$ cat config.mk
export PLATFORM = ihp-sg13g2
export DESIGN_NAME = maze_job_ctrl
export DESIGN_NICKNAME = d
export VERILOG_FILES = /design/src/rtl/maze_job_ctrl.sv
export SDC_FILE = /design/constraint.sdc
export NUM_CORES = 1
export LEC_CHECK = 0
export BUFFER_PORTS_ARGS = -buffer_cell sg13g2_buf_1
export CAP_MARGIN = 20
export CORE_MARGIN = 24
export CORE_UTILIZATION = 47
export DETAILED_ROUTE_END_ITERATION = 10
export GPL_TIMING_DRIVEN = 0
export PLACE_DENSITY = 0.66
export SYNTH_ARGS = -nofsm -noshare
export SYNTH_HDL_FRONTEND = slang
export SYNTH_SLANG_ARGS = --single-unit
$ cat constraint.sdc
create_clock -name clk -period 7.4 [get_ports clk]
set_clock_uncertainty 0.2 [all_clocks]
set_input_delay 1.11 -clock clk [delete_from_list [all_inputs] [get_ports clk]]
set_output_delay 1.11 -clock clk [all_outputs]
set_load 0.05 [all_outputs]
$ cat src/rtl/maze_job_ctrl.sv
// Maze job controller: takes a maze bitstream from the host, replays it into the
// solver, then watches the solver's answer (no-path flag, timeout, or a path
// stream that must be a unit-step walk from START to GOAL) and reports a result.
module maze_job_ctrl #(
  parameter int MAZE_BITS = 225,
  parameter int TIMEOUT   = 1023,
  parameter int START_X   = 1,
  parameter int START_Y   = 1,
  parameter int GOAL_X    = 13,
  parameter int GOAL_Y    = 13
) (
  input  logic       clk,
  input  logic       rst,
  input  logic       host_start,
  input  logic       host_abort,
  input  logic       host_bit,
  input  logic       host_bit_valid,
  output logic       host_ready,
  output logic       busy,
  output logic       res_valid,
  output logic [1:0] res_status,
  output logic [7:0] res_len,
  output logic       ms_in_valid,
  output logic       ms_maze,
  input  logic       ms_out_valid,
  input  logic       ms_not_valid,
  input  logic [3:0] ms_x,
  input  logic [3:0] ms_y
);

  localparam int CW = $clog2(MAZE_BITS + 1);
  localparam int WW = $clog2(TIMEOUT + 1) + 1;

  localparam logic [1:0] ST_OK      = 2'd0;
  localparam logic [1:0] ST_NOPATH  = 2'd1;
  localparam logic [1:0] ST_TIMEOUT = 2'd2;
  localparam logic [1:0] ST_PATHERR = 2'd3;

  typedef enum logic [2:0] {
    S_IDLE, S_LOAD, S_FEED, S_WAIT, S_STREAM, S_DONE
  } state_t;

  state_t                 state_q, state_d;
  logic [CW-1:0]          cnt_q, cnt_d;
  logic [MAZE_BITS-1:0]   buf_q, buf_d;
  logic [WW-1:0]          wd_q, wd_d;
  logic [7:0]             len_q, len_d;
  logic [1:0]             status_q, status_d;
  logic                   err_q, err_d;
  logic [3:0]             px_q, px_d, py_q, py_d;

  logic                   abort_act;
  logic                   cnt_last;
  logic                   wd_expired;
  logic [3:0]             dx, dy;
  logic                   step_ok;
  logic                   at_start;
  logic                   at_goal;
  logic [7:0]             len_inc;

  assign abort_act  = host_abort && (state_q != S_IDLE);
  assign cnt_last   = (cnt_q == CW'(MAZE_BITS - 1));
  assign wd_expired = (wd_q == WW'(TIMEOUT));
  assign dx         = (ms_x >= px_q) ? (ms_x - px_q) : (px_q - ms_x);
  assign dy         = (ms_y >= py_q) ? (ms_y - py_q) : (py_q - ms_y);
  assign step_ok    = ((dx == 4'd1) && (dy == 4'd0)) || ((dx == 4'd0) && (dy == 4'd1));
  assign at_start   = (ms_x == 4'(START_X)) && (ms_y == 4'(START_Y));
  assign at_goal    = (px_q == 4'(GOAL_X)) && (py_q == 4'(GOAL_Y));
  assign len_inc    = (len_q == 8'hFF) ? len_q : (len_q + 8'd1);

  // State register
  always_ff @(posedge clk or posedge rst) begin
    if (rst) state_q <= S_IDLE;
    else     state_q <= state_d;
  end

  // Next-state logic; abort overrides every other transition
  always_comb begin
    state_d = state_q;
    if (abort_act) begin
      state_d = S_IDLE;
    end else begin
      case (state_q)
        S_IDLE:   if (host_start) state_d = S_LOAD;
        S_LOAD:   if (host_bit_valid && cnt_last) state_d = S_FEED;
        S_FEED:   if (cnt_last) state_d = S_WAIT;
        S_WAIT: begin
          if (ms_not_valid)      state_d = S_DONE;
          else if (ms_out_valid) state_d = S_STREAM;
          else if (wd_expired)   state_d = S_DONE;
        end
        S_STREAM: if (ms_not_valid || !ms_out_valid) state_d = S_DONE;
        S_DONE:   state_d = S_IDLE;
        default:  state_d = S_IDLE;
      endcase
    end
  end

  // Output decode; result strobe is suppressed if an abort lands on DONE
  always_comb begin
    host_ready  = (state_q == S_LOAD);
    busy        = (state_q != S_IDLE);
    res_valid   = (state_q == S_DONE) && !host_abort;
    ms_in_valid = (state_q == S_FEED);
    ms_maze     = (state_q == S_FEED) ? buf_q[MAZE_BITS-1] : 1'b0;
    res_status  = status_q;
    res_len     = len_q;
  end

  // Datapath: bit buffer, counters, path tracking and result capture
  always_comb begin
    cnt_d    = cnt_q;
    buf_d    = buf_q;
    wd_d     = wd_q;
    len_d    = len_q;
    status_d = status_q;
    err_d    = err_q;
    px_d     = px_q;
    py_d     = py_q;
    if (!abort_act) begin
      case (state_q)
        S_IDLE: begin
          if (host_start) begin
            cnt_d    = '0;
            wd_d     = '0;
            len_d    = '0;
            status_d = ST_OK;
            err_d    = 1'b0;
          end
        end
        S_LOAD: begin
          // Bits enter at the LSB so the first accepted bit ends up at the MSB
          if (host_bit_valid) begin
            buf_d = {buf_q[MAZE_BITS-2:0], host_bit};
            cnt_d = cnt_last ? '0 : (cnt_q + CW'(1));
          end
        end
        S_FEED: begin
          buf_d = {buf_q[MAZE_BITS-2:0], 1'b0};
          cnt_d = cnt_last ? '0 : (cnt_q + CW'(1));
        end
        S_WAIT: begin
          if (ms_not_valid) begin
            status_d = ST_NOPATH;
          end else if (ms_out_valid) begin
            len_d = 8'd1;
            err_d = !at_start;
            px_d  = ms_x;
            py_d  = ms_y;
          end else if (wd_expired) begin
            status_d = ST_TIMEOUT;
          end else begin
            wd_d = wd_q + WW'(1);
          end
        end
        S_STREAM: begin
          if (ms_not_valid) begin
            status_d = ST_PATHERR;
          end else if (ms_out_valid) begin
            len_d = len_inc;
            err_d = err_q || !step_ok;
            px_d  = ms_x;
            py_d  = ms_y;
          end else begin
            status_d = (err_q || !at_goal) ? ST_PATHERR : ST_OK;
          end
        end
        default: ;
      endcase
    end
  end

  // Datapath registers
  always_ff @(posedge clk or posedge rst) begin
    if (rst) begin
      cnt_q    <= '0;
      buf_q    <= '0;
      wd_q     <= '0;
      len_q    <= '0;
      status_q <= ST_OK;
      err_q    <= 1'b0;
      px_q     <= '0;
      py_q     <= '0;
    end else begin
      cnt_q    <= cnt_d;
      buf_q    <= buf_d;
      wd_q     <= wd_d;
      len_q    <= len_d;
      status_q <= status_d;
      err_q    <= err_d;
      px_q     <= px_d;
      py_q     <= py_d;
    end
  end

endmodule

$ cat ihp-sg13g2_excerpts/config.mk
# Excerpt of ihp-sg13g2/config.mk
# A value set with ?= is a default, which the design's own settings replace.
export DONT_USE_CELLS += \
sg13g2_lgcp_1 \
sg13g2_sighold \
sg13g2_slgcp_1 \
sg13g2_dfrbp_2
export IO_PLACER_V ?= Metal2
export IO_PLACER_H ?= Metal3
export CORE_MARGIN ?= 17.5
export PLACE_DENSITY ?= 0.65
export MIN_ROUTING_LAYER    ?= Metal2
export MAX_ROUTING_LAYER    ?= Metal5
$ cat ihp-sg13g2_excerpts/tech.lef
# Excerpt of ihp-sg13g2/lef/sg13g2_tech.lef
LAYER Metal2
  TYPE ROUTING ;
  DIRECTION VERTICAL ;
  PITCH 0.48 ;
  WIDTH 0.20 ;
END Metal2
LAYER Metal3
  TYPE ROUTING ;
  DIRECTION HORIZONTAL ;
  PITCH 0.42 ;
  WIDTH 0.20 ;
END Metal3
LAYER Metal4
  TYPE ROUTING ;
  DIRECTION VERTICAL ;
  PITCH 0.48 ;
  WIDTH 0.20 ;
END Metal4
LAYER Metal5
  TYPE ROUTING ;
  DIRECTION HORIZONTAL ;
  PITCH 0.42 ;
  WIDTH 0.20 ;
END Metal5
# Excerpt of ihp-sg13g2/lef/sg13g2_stdcell.lef
SITE CoreSite
  CLASS CORE ;
  SIZE 0.48 BY 3.78 ;
END CoreSite
$ cat ihp-sg13g2_excerpts/setRC.tcl
# Excerpt of ihp-sg13g2/setRC.tcl
# Resistance in kohm and capacitance in pF, per um of wire. Final timing uses extracted values instead.
set_layer_rc -layer Metal2 -resistance 2.53519E-03 -capacitance 1.69121E-04
set_layer_rc -layer Metal3 -resistance 1.54329E-03 -capacitance 1.82832E-04
set_layer_rc -layer Metal4 -resistance 6.31424E-04 -capacitance 1.66454E-04
set_layer_rc -layer Metal5 -resistance 6.84051E-04 -capacitance 8.57431E-05
set_wire_rc -signal -resistance 2.07259E-03 -capacitance 1.73072E-04
set_wire_rc -clock -resistance 2.48603E-03 -capacitance 1.44812E-04
$ cat ihp-sg13g2_excerpts/cells.lib
/* An excerpt, not the whole library; the values are those that the flow read. Cells: for some kinds
   of gate, the type with the most instances after synthesis (run 1). Some cells of the worst setup
   path after synthesis (run 1) are included. Some of that path's arcs have their delay table, in
   full. Everything else is left out. */
/* ihp-sg13g2/lib/sg13g2_stdcell_typ_1p20V_25C.lib */
library (sg13g2_stdcell_typ_1p20V_25C) {
  delay_model : table_lookup;
  capacitive_load_unit (1,pf);
  leakage_power_unit : "1pW";
  time_unit : "1ns";
  voltage_unit : "1V";
  input_threshold_pct_fall : 50;
  input_threshold_pct_rise : 50;
  nom_temperature : 25;
  nom_voltage : 1.2;
  output_threshold_pct_fall : 50;
  output_threshold_pct_rise : 50;
  slew_lower_threshold_pct_fall : 20;
  slew_lower_threshold_pct_rise : 20;
  slew_upper_threshold_pct_fall : 80;
  slew_upper_threshold_pct_rise : 80;
  operating_conditions (sg13g2_stdcell_typ_1p20V_25C) {
    process : 1;
    temperature : 25;
    voltage : 1.2;
  }
  lu_table_template (TIMING_DELAY_7x7ds1) {
    variable_1 : input_net_transition;
    variable_2 : total_output_net_capacitance;
  }
  cell (sg13g2_buf_1) {
    area : 7.2576;
    pin (X) {
      direction : "output";
      function : "A";
      max_capacitance : 0.3;
      timing () {
        related_pin : "A";
        timing_sense : positive_unate;
        timing_type : combinational;
        cell_fall (TIMING_DELAY_7x7ds1) {
          index_1 ("0.0186, 0.0966, 0.174, 0.3294, 0.6408, 1.263, 2.5074");
          index_2 ("0.001, 0.0234, 0.039, 0.0648, 0.108, 0.18, 0.3");
          values ( \
            "0.0526983, 0.107891, 0.142774, 0.200168, 0.296146, 0.455843, 0.722237", \
            "0.0854813, 0.142136, 0.177085, 0.234525, 0.330515, 0.491617, 0.756459", \
            "0.105421, 0.163464, 0.198522, 0.256115, 0.352066, 0.511884, 0.778005", \
            "0.132725, 0.194589, 0.229552, 0.287209, 0.383192, 0.54323, 0.809102", \
            "0.16867, 0.237272, 0.27227, 0.32979, 0.425438, 0.585066, 0.851331", \
            "0.212305, 0.292907, 0.329177, 0.387075, 0.482603, 0.641712, 0.908017", \
            "0.262584, 0.362418, 0.402889, 0.463657, 0.559591, 0.719389, 0.985341" \
          );
        }
      }
    }
    pin (A) {
      direction : "input";
      capacitance : 0.00226339;
      rise_capacitance : 0.00229273;
      fall_capacitance : 0.00223405;
    }
  }
  cell (sg13g2_dfrbpq_1) {
    area : 48.9888;
    cell_leakage_power : 510.516;
    pin (Q) {
      direction : "output";
      function : "IQ";
      max_capacitance : 0.3;
    }
    pin (CLK) {
      direction : "input";
      capacitance : 0.00276968;
      rise_capacitance : 0.00296935;
      fall_capacitance : 0.00253673;
    }
    pin (D) {
      direction : "input";
      capacitance : 0.00141962;
      rise_capacitance : 0.00140953;
      fall_capacitance : 0.00142972;
    }
    pin (RESET_B) {
      direction : "input";
      capacitance : 0.00508666;
      rise_capacitance : 0.00509659;
      fall_capacitance : 0.00507838;
    }
    ff (IQ,IQN) {
      clear : "RESET_B'";
      clocked_on : "CLK";
      next_state : "D";
    }
  }
  cell (sg13g2_mux2_1) {
    area : 18.144;
    cell_leakage_power : 246.339;
    pin (X) {
      direction : "output";
      function : "(!S*A0)+(S*A1)";
      max_capacitance : 0.3;
    }
    pin (A0) {
      direction : "input";
      capacitance : 0.00278055;
      rise_capacitance : 0.00282301;
      fall_capacitance : 0.00273808;
    }
    pin (A1) {
      direction : "input";
      capacitance : 0.00288461;
      rise_capacitance : 0.0029269;
      fall_capacitance : 0.00284232;
    }
    pin (S) {
      direction : "input";
      capacitance : 0.00505031;
      rise_capacitance : 0.00509659;
      fall_capacitance : 0.00500403;
    }
  }
  cell (sg13g2_nor2_1) {
    area : 7.2576;
    cell_leakage_power : 82.9235;
    pin (Y) {
      direction : "output";
      function : "!(A+B)";
      max_capacitance : 0.3;
    }
    pin (A) {
      direction : "input";
      capacitance : 0.00304068;
      rise_capacitance : 0.00301218;
      fall_capacitance : 0.00306918;
    }
    pin (B) {
      direction : "input";
      capacitance : 0.00291906;
      rise_capacitance : 0.00299277;
      fall_capacitance : 0.00284534;
    }
  }
  cell (sg13g2_nor3_1) {
    area : 9.072;
    pin (Y) {
      direction : "output";
      function : "!(A+B+C)";
      max_capacitance : 0.3;
      timing () {
        related_pin : "B";
        timing_sense : negative_unate;
        timing_type : combinational;
        cell_rise (TIMING_DELAY_7x7ds1) {
          index_1 ("0.0186, 0.0966, 0.174, 0.3294, 0.6408, 1.263, 2.5074");
          index_2 ("0.001, 0.0234, 0.039, 0.0648, 0.108, 0.18, 0.3");
          values ( \
            "0.0713288, 0.270165, 0.406929, 0.632144, 1.00944, 1.63824, 2.68612", \
            "0.0964829, 0.298894, 0.436026, 0.66196, 1.03993, 1.66866, 2.71678", \
            "0.112423, 0.325133, 0.462346, 0.688677, 1.06671, 1.69619, 2.74478", \
            "0.133441, 0.375226, 0.51581, 0.743072, 1.12124, 1.75103, 2.80035", \
            "0.161297, 0.45986, 0.614888, 0.851935, 1.23404, 1.86441, 2.91316", \
            "0.203621, 0.587076, 0.772111, 1.03961, 1.44614, 2.08793, 3.13766", \
            "0.268895, 0.768212, 1.00489, 1.33168, 1.80298, 2.50073, 3.58586" \
          );
        }
      }
    }
    pin (A) {
      direction : "input";
      capacitance : 0.00301098;
      rise_capacitance : 0.00297013;
      fall_capacitance : 0.00305182;
    }
    pin (B) {
      direction : "input";
      capacitance : 0.00302226;
      rise_capacitance : 0.00301265;
      fall_capacitance : 0.00303188;
    }
    pin (C) {
      direction : "input";
      capacitance : 0.00289876;
      rise_capacitance : 0.00297618;
      fall_capacitance : 0.00282134;
    }
  }
  cell (sg13g2_o21ai_1) {
    area : 9.072;
    cell_leakage_power : 126.64;
    pin (Y) {
      direction : "output";
      function : "!((A1+A2)*B1)";
      max_capacitance : 0.3;
    }
    pin (A1) {
      direction : "input";
      capacitance : 0.00337155;
      rise_capacitance : 0.00346418;
      fall_capacitance : 0.00327892;
    }
    pin (A2) {
      direction : "input";
      capacitance : 0.0033406;
      rise_capacitance : 0.00352754;
      fall_capacitance : 0.00315366;
    }
    pin (B1) {
      direction : "input";
      capacitance : 0.00320963;
      rise_capacitance : 0.00329962;
      fall_capacitance : 0.00311964;
    }
  }
}
# --- Word-level counts from Yosys, hierarchy flattened ---
# Index checks and enable logic that the tools add are counted.
totals:
  register_bits: 266
  in_bits: 16
  out_inout_bits: 15
  word_cells: 127
op_classes:
  addsub: 7
  n_lt_le_gt_ge: 2
  n_eq_ne: 31
  n_mux: 43
  bitwise_logic: 2
  reduce_logical: 33
op_table:
  columns: ["operator", "count"]
  rows:
  - ["case mux 225 bit (2 select lines)", 1]
  - ["2-to-1 mux 225 bit", 1]
  - ["2-to-1 mux 8 bit", 8]
  - ["case mux 8 bit (3 select lines)", 2]
  - ["2-to-1 mux 11 bit", 4]
  - ["2-to-1 mux 3 bit", 8]
  - ["case mux 11 bit (2 select lines)", 1]
  - ["inequality test 2 bit (second input constant)", 9]
  - ["adder 8 x 1 -> 8 bit (second input constant)", 2]
  - ["== test 4 x 1 -> 1 bit (second input constant)", 4]
  - ["== test 8 bit (second input constant)", 2]
  - ["subtractor 4 bit", 4]
  - ["inequality test 3 bit (second input constant)", 5]
  - ["case mux 3 bit (5 select lines)", 1]
  - ["2-to-1 mux 2 bit", 7]
  - ["AND reduction 6 bit", 2]
  - ["adder 11 x 1 -> 11 bit (second input constant)", 1]
  - ["== test 11 x 10 -> 1 bit (second input constant)", 1]
  - ["nonzero test 3 bit", 3]
  - ["== test 4 bit (second input constant)", 2]
  - [">= comparator 4 bit", 2]
  - ["zero test 4 bit", 2]
  - ["2-to-1 mux 4 bit", 2]
  - ["AND reduction 4 bit", 2]
  - ["other kinds (19)", 42]

# --- Depth between registers and ports, before layout ---
# Gate-level depths: netlist (run 1).
depth:
  depth_word: 10
  mapped_depth: 12
  ltp_nobuf: 8

# --- Least setup slack after synthesis (run 1) ---
# No wires, ideal clock.
synth_timing:
  kind: "input to output"
  from: "in host_abort"
  to: "out res_valid"
  arrival_time_ns: 1.756
  t_required_ns: 6.090
  slack_ns: 4.334
  path_stages: 2
  cell_sequence: "buf_1 -> nor3_1"
synth_via:
  elab_chain_len: 2
synth_rtl:
  columns: ["element", "line_no", "rtl"]
  rows:
  - ["start, declared", "15", "input logic host_abort,"]
  - ["zero test 1 bit", "103", "res_valid = (state_q == S_DONE) && !host_abort;"]
  - ["logical AND 1 bit", "103", null]
  - ["end, declared", "20", "output logic res_valid,"]
# No other way between the ends.

# --- Worst setup path after layout (run 1) ---
# Ends and elaborated chain as after synthesis.

# --- Use of the excerpt's cells after synthesis (run 1) ---
synth_cell_usage:
  columns: ["lib_cell", "count", "total_area_um2"]
  rows:
  - ["dfrbpq_1", 266, 13031.0]
  - ["mux2_1", 234, 4245.7]
  - ["o21ai_1", 57, 517.1]
  - ["nor2_1", 32, 232.2]
  - ["buf_1", 17, 123.4]
  - ["nor3_1", 12, 108.9]
  - ["types not in the excerpt (28)", 223, 2182.5]
  - ["all cells", 841, 20440.8]

# --- Worst setup path after synthesis (run 1), arc by arc ---
# No wires, ideal clock.
synth_path_start:
  kind: "input to output"
  input_arrival_ns: 1.1100
synth_path_arcs:
  columns: ["lib_cell", "arc", "edges", "input_transition_ns", "output_load_pF", "arc_delay_ns"]
  rows:
  - ["buf_1", "A->X", "fall->fall", 0.0000, 0.0295, 0.1133]
  - ["nor3_1", "B->Y", "fall->rise", 0.0978, 0.0500, 0.5328]
synth_path_end:
  arrival_time_ns: 1.7561
  t_required_ns: 6.0900
  slack_ns: 4.3339

==> impl_metrics.env, run 1 <==
export IMPL_status="completed"
export IMPL_post_route_drc_count=0
export IMPL_synthDistinctLibCells=34
export IMPL_cp_data_required_time_ns=6.09
export IMPL_end_kind="output port"
export IMPL_cp_max_fo=8
export IMPL_yosysWarnings=1
export IMPL_synthCells=841
export IMPL_dp_hpwl_mm=17.90
export IMPL_grt_overflow_total=0
export IMPL_pwr_share_seq=0.517
export IMPL_area_growth_pct=13.94
export IMPL_max_freq_mhz=320.5
export IMPL_power_total_uw=4022
export IMPL_regArea_mm2=0.01303
export IMPL_yosysSeqAreaShare=0.6375
export IMPL_root_buffer="buf_8"
export IMPL_postSynthAreaPerCell_um2=24.31
export IMPL_post_drt_wl_per_cell_um=25.88
export IMPL_finalCritPeriodShare=0.4216
export IMPL_synth_xor_area_frac=0.002840
export IMPL_place_gp_congestion=0.4990
export IMPL_slew_headroom=0.8844
export IMPL_numPortBuffers=26
export IMPL_multi_input_area_mm2=0.006750
export IMPL_grt_pass1_wl_mm=43.07
export IMPL_maxCapViolCount=0
export IMPL_setup_viol=0
export IMPL_drt_iter0_drc=264
export IMPL_drt_pass1_iterations=4
export IMPL_synth_compound_area_frac=0.04535
export IMPL_die_h_um=256.5
export IMPL_cts_resized=0
export IMPL_hold_buffers=0
export IMPL_setup_tns_ns=0
export IMPL_grt_pass1_vias=7121
export IMPL_syn_nets=857
export IMPL_layout_min_cycle_time_ns=3.120
export IMPL_n_fill_cell=2109
export IMPL_arrival_ns=1.81
export IMPL_postCtsSetupRepairBufs=0
export IMPL_p_sw_uw=753.9
export IMPL_drtAntennaViolNets=0
export IMPL_p_per_area_mw_per_mm2=172.7
export IMPL_clock_path_buffers=3
export IMPL_rsz0062_at_grt="no"
export IMPL_coreArea_mm2=0.04252
export IMPL_swShare=0.1875
export IMPL_drt_wl_total_mm=25.82
export IMPL_final_common_cell="dfrbpq_1"
export IMPL_rows=54
export IMPL_hold_path_class="register to register"
export IMPL_synthMuxAreaShare=0.2077
export IMPL_synth_seq_cells=266
export IMPL_worst_setup_hold_path_clk_slew_ns=0.02
export IMPL_initial_core_util=0.4807
export IMPL_synth_comb_area_leader="multiplexers"
export IMPL_final_cell_mix="dfrbpq_1, mux2_1, buf_1"
export IMPL_cp_start_kind="input port"
export IMPL_tightest_slew_ns=0.2900
export IMPL_drv_fanout=0
export IMPL_die_area_mm2=0.06582
export IMPL_finalHoldViolCount=0
export IMPL_peakVddDrop_uv=3737
export IMPL_fp_dieW_um=256.5
export IMPL_synth_area_mm2=0.02044
export IMPL_grt_max_degree=9
export IMPL_vias=6402
export IMPL_path_class="input port to output port"
export IMPL_cts_tree="built"
export IMPL_taps=0
export IMPL_internal_power_uw=3267
export IMPL_cts_sinks=266
export IMPL_htree_levels=3
export IMPL_nets=1009
export IMPL_n_antenna_cell=0
export IMPL_cts_buffers=43
export IMPL_via_per_inst=6.415
export IMPL_ios=31
export IMPL_p_leak_uw=1.378
export IMPL_synthSimpleGateAreaFrac=0.07430
export IMPL_p_clk_frac=0.325
export IMPL_layout_drive_gt1_share=0.09619
export IMPL_insertion_delay_ns=0.30
export IMPL_maxSlewViolCount=0
export IMPL_pwr_share_comb=0.158
export IMPL_antenna_found_initial=0
export IMPL_gr_usage_all_layers=0.05289
## critical path: stages
cell,delay [ns]
buf_1,0.08
buf_1,0.10
buf_1,0.16
nor3_1,0.12
buf_1,0.24
## registers in the layout, summed over array words and instances, names as in the netlist
name        cells
buf_q         225
cnt_q           8
err_q           1
px_q            4
py_q            4
res_len         8
res_status      2
state_q         3
wd_q           11
## power groups by stage
stage | Sequential (uW) | Clock (uW) | Combinational (uW)
final | 2080 | 1310 | 636
after global routing | 2090 | 1370 | 693
after CTS | 2080 | 1320 | 641
after detailed placement | 2100 | 0 | 638
after global placement | 2130 | 0 | 598
after floorplan | 2120 | 0 | 504
## synthesized netlist by cell type
cell,count,area share
a21o_1,6,0.0037
nand4_1,4,0.0021
or3_1,1,0.00062
xor2_1,3,0.0021
o21ai_1,57,0.025
dfrbpq_1,266,0.64
a21oi_1,26,0.012
or2_1,5,0.0022
nor4_1,7,0.0037
buf_16,1,0.0022
and2_1,12,0.0053
nor2b_2,1,0.00062
nor2_1,32,0.011
a22oi_1,5,0.0027
nor2b_1,22,0.0098
and4_1,4,0.0028
buf_8,2,0.0023
nand3_1,12,0.0053
mux2_1,234,0.21
xnor2_1,1,0.00071
inv_2,1,0.00036
nor2_2,3,0.0016
buf_4,6,0.0043
nand2_2,3,0.0016
buf_2,29,0.013
nand3b_1,5,0.0031
buf_1,17,0.0060
inv_1,16,0.0043
or4_1,1,0.00071
a221oi_1,3,0.0021
nand2_1,25,0.0089
nor3_1,12,0.0053
nand2b_1,15,0.0067
and3_1,4,0.0025
## metrics by stage
stage	hold WS [ns]	instance area (um^2)	util	instances	setup slack [ns]
final	0.07187	23290	0.5477	998	4.280
after global routing	0.08817	23290	0.5477	998	4.210
after CTS	0.07497	23290	0.5477	998	4.278
after detailed placement	0.06814	21220	0.4990	948	4.280
after floorplan	0.05416	20440	-	841	1.390
after global placement	0.06791	20630	0.4852	867	-0.2661
## routing by layer
layer / vias up / routed length (um) / global-route usage
Metal5: - / 0 / 0
Metal4: 0 / 251 / 0
Metal3: 44 / 12260 / 0.09144
Metal2: 2895 / 13310 / 0.1230
Metal1: 3463 / - / -
## path summary, 6_finish.rpt
| kind | slack [ns] | end | from | depth (start not counted) |
|---|---|---|---|---|
| worst max register to register | 5.22 | buf_q[170]$_DFFE_PP0P_ | state_q[0]$_DFFE_PP0P_ | 11 |
| worst max-delay path | 4.28 | res_valid | host_abort | 5 |
| max in group asynchronous | 5.19 | buf_q[27]$_DFFE_PP0P_ | rst | 6 |
| worst min register to register | 0.07 | wd_q[10]$_DFFE_PP0P_ | wd_q[10]$_DFFE_PP0P_ | 2 |
| min in group asynchronous | 1.19 | buf_q[205]$_DFFE_PP0P_ | rst | 4 |
| worst min-delay path | 0.07 | wd_q[10]$_DFFE_PP0P_ | wd_q[10]$_DFFE_PP0P_ | 2 |
## cell families after synthesis
kind of cell	count (synthesis)
multiplexers	234
AO/OA/AOI/OAI	97
buffers and inverters	72
flip-flops	266
XOR/XNOR	4
AND/OR/NAND/NOR	168
## final cells by class
type / count / share of cell area
Sequential cell: 266 / 0.5595
Clock buffer: 50 / 0.08897
Inverter: 17 / 0.004051
Timing Repair Buffer: 107 / 0.03334
Multi-Input combinational cell: 503 / 0.2898
Buffer: 55 / 0.02431
Power figures use the tool's default switching activity.
==> run 2: changes to the inputs <==
==> constraint.sdc (replaced) <==
create_clock -name clk -period 3 [get_ports clk]
set_clock_uncertainty 0.2 [all_clocks]
set_input_delay 0.45 -clock clk [delete_from_list [all_inputs] [get_ports clk]]
set_output_delay 0.45 -clock clk [all_outputs]
set_load 0.05 [all_outputs]
==> run 2 against run 1 <==
Cell count unchanged. Highest routed layer unchanged. Routed wire length is 0.58% lower. Critical path type is now register to output port. Global-route usage barely moved. Hold slack improved by 0.013 ns.
==> impl_metrics.env, run 2 (synthesis gave the netlist of run 1 again) <==
export IMPL_post_drt_wl_per_cell_um=25.73
export IMPL_place_gp_congestion=0.5018
export IMPL_cts_tree="built"
export IMPL_rr_worst_depth=11
export IMPL_setup_viol=0
export IMPL_grt_pass1_vias=7158
export IMPL_swShare=0.1874
export IMPL_layout_min_cycle_time_ns=2.247
export IMPL_status="completed"
export IMPL_drt_pass1_iterations=4
export IMPL_wl_metal3_mm=12.50
export IMPL_final_cell_mix="dfrbpq_1, mux2_1, buf_1"
export IMPL_rsz0062_at_grt="no"
export IMPL_drv_fanout=0
export IMPL_antenna_found_initial=0
export IMPL_cp_cell_sequence="buf_16 -> buf_1 -> nor2b_1 -> nor2b_1 -> and2_1 -> buf_1"
export IMPL_setup_tns_ns=0
export IMPL_die_h_um=256.5
export IMPL_cts_resized=0
export IMPL_holdPathEnd="wd_q[10]$_DFFE_PP0P_"
export IMPL_pwr_share_seq=0.517
export IMPL_area_growth_pct=13.96
export IMPL_reg_top3="buf_q x225, wd_q x11"
export IMPL_min_path_cells=2
export IMPL_drtAntennaViolNets=0
export IMPL_slew_headroom=0.8969
export IMPL_regMostFlops="buf_q"
export IMPL_initial_core_util=0.4807
export IMPL_p_sw_uw=1859
export IMPL_wl_metal4_um=71
export IMPL_final_common_cell="dfrbpq_1"
export IMPL_grt_pass1_wl_mm=42.80
export IMPL_min_from="wd_q[10]$_DFFE_PP0P_"
export IMPL_dp_cells=948
export IMPL_cp_data_required_time_ns=2.35
export IMPL_ios=31
export IMPL_crit_buf_inv=3
export IMPL_coreArea_mm2=0.04252
export IMPL_power_total_uw=9918
export IMPL_p_per_area_mw_per_mm2=425.8
export IMPL_gr_usage_all_layers=0.05263
export IMPL_end_kind="output port"
export IMPL_vias=6462
export IMPL_pwr_share_comb=0.158
export IMPL_rr_startpoint="state_q[0]$_DFFE_PP0P_"
export IMPL_max_freq_mhz=445.1
export IMPL_internal_power_uw=8058
export IMPL_cts_buffers=43
export IMPL_arrival_ns=1.60
export IMPL_htree_levels=3
export IMPL_maxCapViolCount=0
export IMPL_clock_path_buffers=3
export IMPL_peakVddDrop_uv=9162
export IMPL_insertion_delay_ns=0.30
export IMPL_fp_dieW_um=256.5
export IMPL_rows=54
export IMPL_die_area_mm2=0.06582
export IMPL_dp_hpwl_mm=17.87
export IMPL_p_leak_uw=1.379
export IMPL_grt_max_degree=9
export IMPL_cp_start_kind="register"
export IMPL_path_class="register to output port"
export IMPL_timing_hold_ws_ns=0.08529
export IMPL_hold_path_class="register to register"
export IMPL_finalHoldViolCount=0
export IMPL_finalCritPeriodShare=0.7489
export IMPL_cp_depth=6
export IMPL_post_route_drc_count=0
export IMPL_metal2Wirelength_mm=13.10
export IMPL_p_clk_frac=0.325
export IMPL_cts_sinks=266
export IMPL_cp_max_fo=8
export IMPL_nets=1009
export IMPL_max_stage_delay_ns=0.26
export IMPL_worst_setup_hold_path_clk_slew_ns=0.03
export IMPL_postCtsSetupRepairBufs=0
export IMPL_tightest_slew_ns=0.2586
export IMPL_postLayoutCoreUtil=0.5478
export IMPL_r2r_setup_slack_ns=0.80
export IMPL_root_buffer="buf_8"
export IMPL_layout_drive_gt1_share=0.09719
export IMPL_via_per_inst=6.475
export IMPL_drt_wl_total_mm=25.67
export IMPL_maxSlewViolCount=0
export IMPL_hold_buffers=0
export IMPL_taps=0
export IMPL_drt_iter0_drc=258
export IMPL_stdcell_count=998
export IMPL_grt_overflow_total=0
export IMPL_numPortBuffers=26
export IMPL_r2r_end="buf_q[105]$_DFFE_PP0P_"
export IMPL_largest_register_ffs=225
export IMPL_slowest_stage="nor2b_1"
export IMPL_critPathTopFamily="simple AND/OR/NAND/NOR gates"
export IMPL_n_antenna_cell=0
-- run 2: metrics by stage --
stage | setup slack [ns] | instance area, um^2
detailed placement | 0.8044 | 21220
floorplan | 0.9758 | 20450
global route | 0.5851 | 23300
global placement | 0.4044 | 20640
CTS | 0.6940 | 23300
finish | 0.7534 | 23300
-- run 2: worst register-to-register path, stage by stage (launching register included) --
cell	delay [ns]
dfrbpq_1	0.21
buf_2	0.10
buf_1	0.16
nand2b_1	0.17
o21ai_1	0.12
and2_1	0.11
buf_2	0.10
buf_4	0.11
buf_1	0.21
buf_2	0.17
buf_1	0.22
mux2_1	0.21
-- run 2: power groups by stage --
| stage | Combinational, uW | Sequential, uW | Clock (uW) |
|---|---|---|---|
| 2_1_floorplan | 1240 | 5190 | 0 |
| 5_1_grt | 1710 | 5140 | 3390 |
| 6_report | 1570 | 5130 | 3220 |
| 3_5_place_dp | 1570 | 5170 | 0 |
| 3_3_place_gp | 1480 | 5180 | 0 |
| 4_1_cts | 1580 | 5130 | 3270 |
-- run 2: layout make-up --
class | instances | area, um^2
inverters | 17 | 99.79
flip-flops and latches | 266 | 13030
plain buffers | 55 | 566.1
clock buffers | 50 | 2072
multi-input cells | 503 | 6750
repair buffers | 107 | 776.6
fillers | 2092 | 19230
-- run 2: worst max-delay path by stage --
stage | end | startpoint | slack (ns)
after global routing | ms_maze | state_q[1]$_DFFE_PP0P_ | 0.59
after CTS | ms_maze | state_q[1]$_DFFE_PP0P_ | 0.69
after global placement | res_status[0]$_DFFE_PP0P_ | rst | 0.40
final | ms_maze | state_q[1]$_DFFE_PP0P_ | 0.75
after floorplan | buf_q[0]$_DFFE_PP0P_ | rst | 0.98
after detailed placement | buf_q[105]$_DFFE_PP0P_ | state_q[0]$_DFFE_PP0P_ | 0.80
-- run 2: layer usage --
layer	up-vias	track usage	share of wire
Metal5	-	0	0
Metal4	0	0	0.0028
Metal3	22	0.09347	0.49
Metal2	2965	0.1193	0.51
Metal1	3475	-	-
==> run 3: changes to the inputs <==
--- a/config.mk
+++ b/config.mk
@@ -5,13 +5,14 @@
 export SDC_FILE = /design/constraint.sdc
 export NUM_CORES = 1
 export LEC_CHECK = 0
+export ABC_AREA = 1
 export BUFFER_PORTS_ARGS = -buffer_cell sg13g2_buf_1
 export CAP_MARGIN = 20
 export CORE_MARGIN = 24
 export CORE_UTILIZATION = 47
 export DETAILED_ROUTE_END_ITERATION = 10
 export GPL_TIMING_DRIVEN = 0
-export PLACE_DENSITY = 0.66
+export PLACE_DENSITY = 0.68
 export SYNTH_ARGS = -nofsm -noshare
 export SYNTH_HDL_FRONTEND = slang
 export SYNTH_SLANG_ARGS = --single-unit
==> constraint.sdc (replaced) <==
create_clock -name clk -period 2.02 [get_ports clk]
set_clock_uncertainty 0.2 [all_clocks]
set_input_delay 0.303 -clock clk [delete_from_list [all_inputs] [get_ports clk]]
set_output_delay 0.303 -clock clk [all_outputs]
set_load 0.05 [all_outputs]
==> run 3 against run 2 <==
Hold slack worse by 0.056 ns. Combinational power rose to 3.2 times the previous value. Global-route usage hardly changed. Cell area is 3.2% higher. Total power rose by 80%. Critical path type is now register to register. Non-clock buffer count decreased by 13. Die area is 1.9% higher. Core utilization increased by 0.11 points.
==> impl_metrics.env, run 3 <==
export IMPL_status="completed"
export IMPL_nets=1044
export IMPL_synth_seq_cells=266
export IMPL_setup_tns_ns=0
export IMPL_die_area_mm2=0.06707
export IMPL_synth_area_mm2=0.02092
export IMPL_drt_pass1_iterations=4
export IMPL_wl_metal4_um=262
export IMPL_via_per_inst=6.164
export IMPL_synth_top_cell_by_area="dfrbpq_1"
export IMPL_slew_headroom=0.8726
export IMPL_cp_data_required_time_ns=1.99
export IMPL_syn_nets=882
export IMPL_antenna_found_initial=0
export IMPL_drt_wl_total_mm=25.40
export IMPL_dp_hpwl_mm=17.95
export IMPL_root_buffer="buf_8"
export IMPL_worst_setup_hold_path_clk_slew_ns=0.03
export IMPL_post_drt_wl_per_cell_um=24.59
export IMPL_n_antenna_cell=0
export IMPL_path_class="register to register"
export IMPL_layout_min_cycle_time_ns=1.881
export IMPL_stdcell_count=1033
export IMPL_peakVddDrop_uv=12470
export IMPL_regMostFlops="buf_q"
export IMPL_place_gp_congestion=0.4282
export IMPL_numPortBuffers=30
export IMPL_p_per_area_mw_per_mm2=743.1
export IMPL_rows=55
export IMPL_gr_usage_all_layers=0.05286
export IMPL_grt_max_degree=9
export IMPL_final_common_cell="dfrbpq_1"
export IMPL_taps=0
export IMPL_die_h_um=259.0
export IMPL_htree_levels=3
export IMPL_ios=31
export IMPL_tightest_slew_ns=0.3193
export IMPL_cts_tree="built"
export IMPL_largest_register_ffs=225
export IMPL_fp_dieW_um=259.0
export IMPL_post_route_drc_count=0
export IMPL_yosysSeqAreaShare=0.6228
export IMPL_grt_pass1_wl_mm=43.24
export IMPL_drtAntennaViolNets=0
export IMPL_clock_path_buffers=3
export IMPL_grt_pass1_vias=7190
export IMPL_synthDistinctLibCells=27
export IMPL_grt_overflow_total=0
export IMPL_synthFlopType="dfrbpq_1"
export IMPL_dp_cells=972
export IMPL_cts_sinks=266
export IMPL_drv_fanout=0
export IMPL_wl_metal3_mm=11.45
export IMPL_vias=6367
export IMPL_synthCells=866
export IMPL_p_leak_uw=1.443
export IMPL_cp_start_kind="register"
export IMPL_yosysWarnings=1
export IMPL_coreArea_mm2=0.04381
export IMPL_layout_drive_gt1_share=0.1239
export IMPL_postLayoutCoreUtil=0.5489
export IMPL_setup_viol=0
export IMPL_insertion_delay_ns=0.30
export IMPL_max_freq_mhz=531.5
export IMPL_drt_iter0_drc=282
export IMPL_synth_most_common_cell="dfrbpq_1"
export IMPL_yosysTopAreaCellShare=0.6228
export IMPL_maxCapViolCount=0
export IMPL_initial_core_util=0.4776
export IMPL_arrival_ns=1.85
export IMPL_cp_max_fo=8
export IMPL_synth_commonest_cells="dfrbpq_1, mux2_1, nand2_1, inv_1, a21oi_1"
export IMPL_maxSlewViolCount=0
export IMPL_cts_buffers=43
export IMPL_postSynthAreaPerCell_um2=24.16
export IMPL_hold_path_class="input port to register"
export IMPL_area_growth_pct=14.93
export IMPL_end_kind="register"
export IMPL_synth_area_leaders="dfrbpq_1, mux2_1, buf_16"
export IMPL_metal2Wirelength_mm=13.69
export IMPL_final_cell_mix="dfrbpq_1, mux2_1, buf_1"
export IMPL_reg_top3="buf_q x225, wd_q x11"
export IMPL_finalCritPeriodShare=0.9314
export IMPL_finalHoldViolCount=0
run 3: where the power goes:
| group | total (uW) | switching, uW | internal (uW) |
|---|---|---|---|
| Clock | 4770 | 1510 | 3260 |
| Sequential | 8120 | 197 | 7930 |
| Combinational | 4980 | 1900 | 3080 |
| Total | 17900 | 3600 | 14300 |
run 3: stage by stage:
stage | area [um^2] | power (uW) | worst slack, ns | hold WS, ns
global placement | 21150 | 12740 | -0.4337 | 0.07528
CTS | 23880 | 17830 | 0.01430 | 0.003087
finish | 24050 | 17870 | 0.1386 | 0.02969
floorplan | 20930 | 12250 | 0.07282 | 0.06634
global route | 24050 | 18500 | -0.001327 | 0.01158
detailed placement | 21700 | 13010 | -0.7668 | 0.08552
run 3: cells by family (layout without fill, tap and decap cells):
group,Yosys count,after routing,synth area share
multiplexers,220,220,0.1908
flip-flops,266,266,0.6228
AND/OR/NAND/NOR,200,200,0.07970
buffers and inverters,102,269,0.07103
AO/OA/AOI/OAI,73,73,0.03216
XOR/XNOR,5,5,0.003469
run 3: cell type report:
cell class              count  area, um^2
plain buffers              32        1085
clock buffers              50        2072
fillers                  2132       19760
inverters                  70       408.2
multi-input cells         498        6416
flip-flops and latches    266       13030
repair buffers            117        1031
run 3: worst max-delay path, cell delays in order (launching register included):
cell      delay, ns
dfrbpq_1       0.18
buf_8          0.08
nor2_2         0.08
inv_4          0.05
nor2_2         0.08
inv_4          0.05
nand2_2        0.04
o21ai_1        0.09
nor2_2         0.11
inv_4          0.05
nor2_2         0.06
buf_8          0.12
buf_16         0.10
buf_16         0.07
buf_1          0.19
mux2_1         0.21
run 3: timing repair:
| item | 4_1_cts | 5_1_grt |
|---|---|---|
| pin swaps | 2 | 3 |
| endpoints found under the setup margin | 211 | 147 |
| setup buffers | 2 | 7 |
| gates resized for setup | 21 | 23 |
| hold endpoints to repair | 2 | 0 |
| hold buffers | 2 | 0 |
run 3: final timing paths:
check | from | to | slack (ns) | cells after the start
worst max-delay path | state_q[1]$_DFFE_PP0P_ | buf_q[42]$_DFFE_PP0P_ | 0.14 | 15
worst min-delay path | ms_y[2] | py_q[2]$_DFFE_PP0P_ | 0.03 | 3
worst max register to register | state_q[1]$_DFFE_PP0P_ | buf_q[42]$_DFFE_PP0P_ | 0.14 | 15
worst min register to register | wd_q[3]$_DFFE_PP0P_ | wd_q[3]$_DFFE_PP0P_ | 0.09 | 2
max in group asynchronous | rst | buf_q[158]$_DFFE_PP0P_ | 0.67 | 6
min in group asynchronous | rst | buf_q[41]$_DFFE_PP0P_ | 0.20 | 3
run 3: metal layers:
layer	up-vias	share of wire	global-route usage
Metal2	2835	0.54	0.1257
Metal5	-	0	0
Metal4	0	0.010	0
Metal1	3492	-	-
Metal3	40	0.45	0.08934
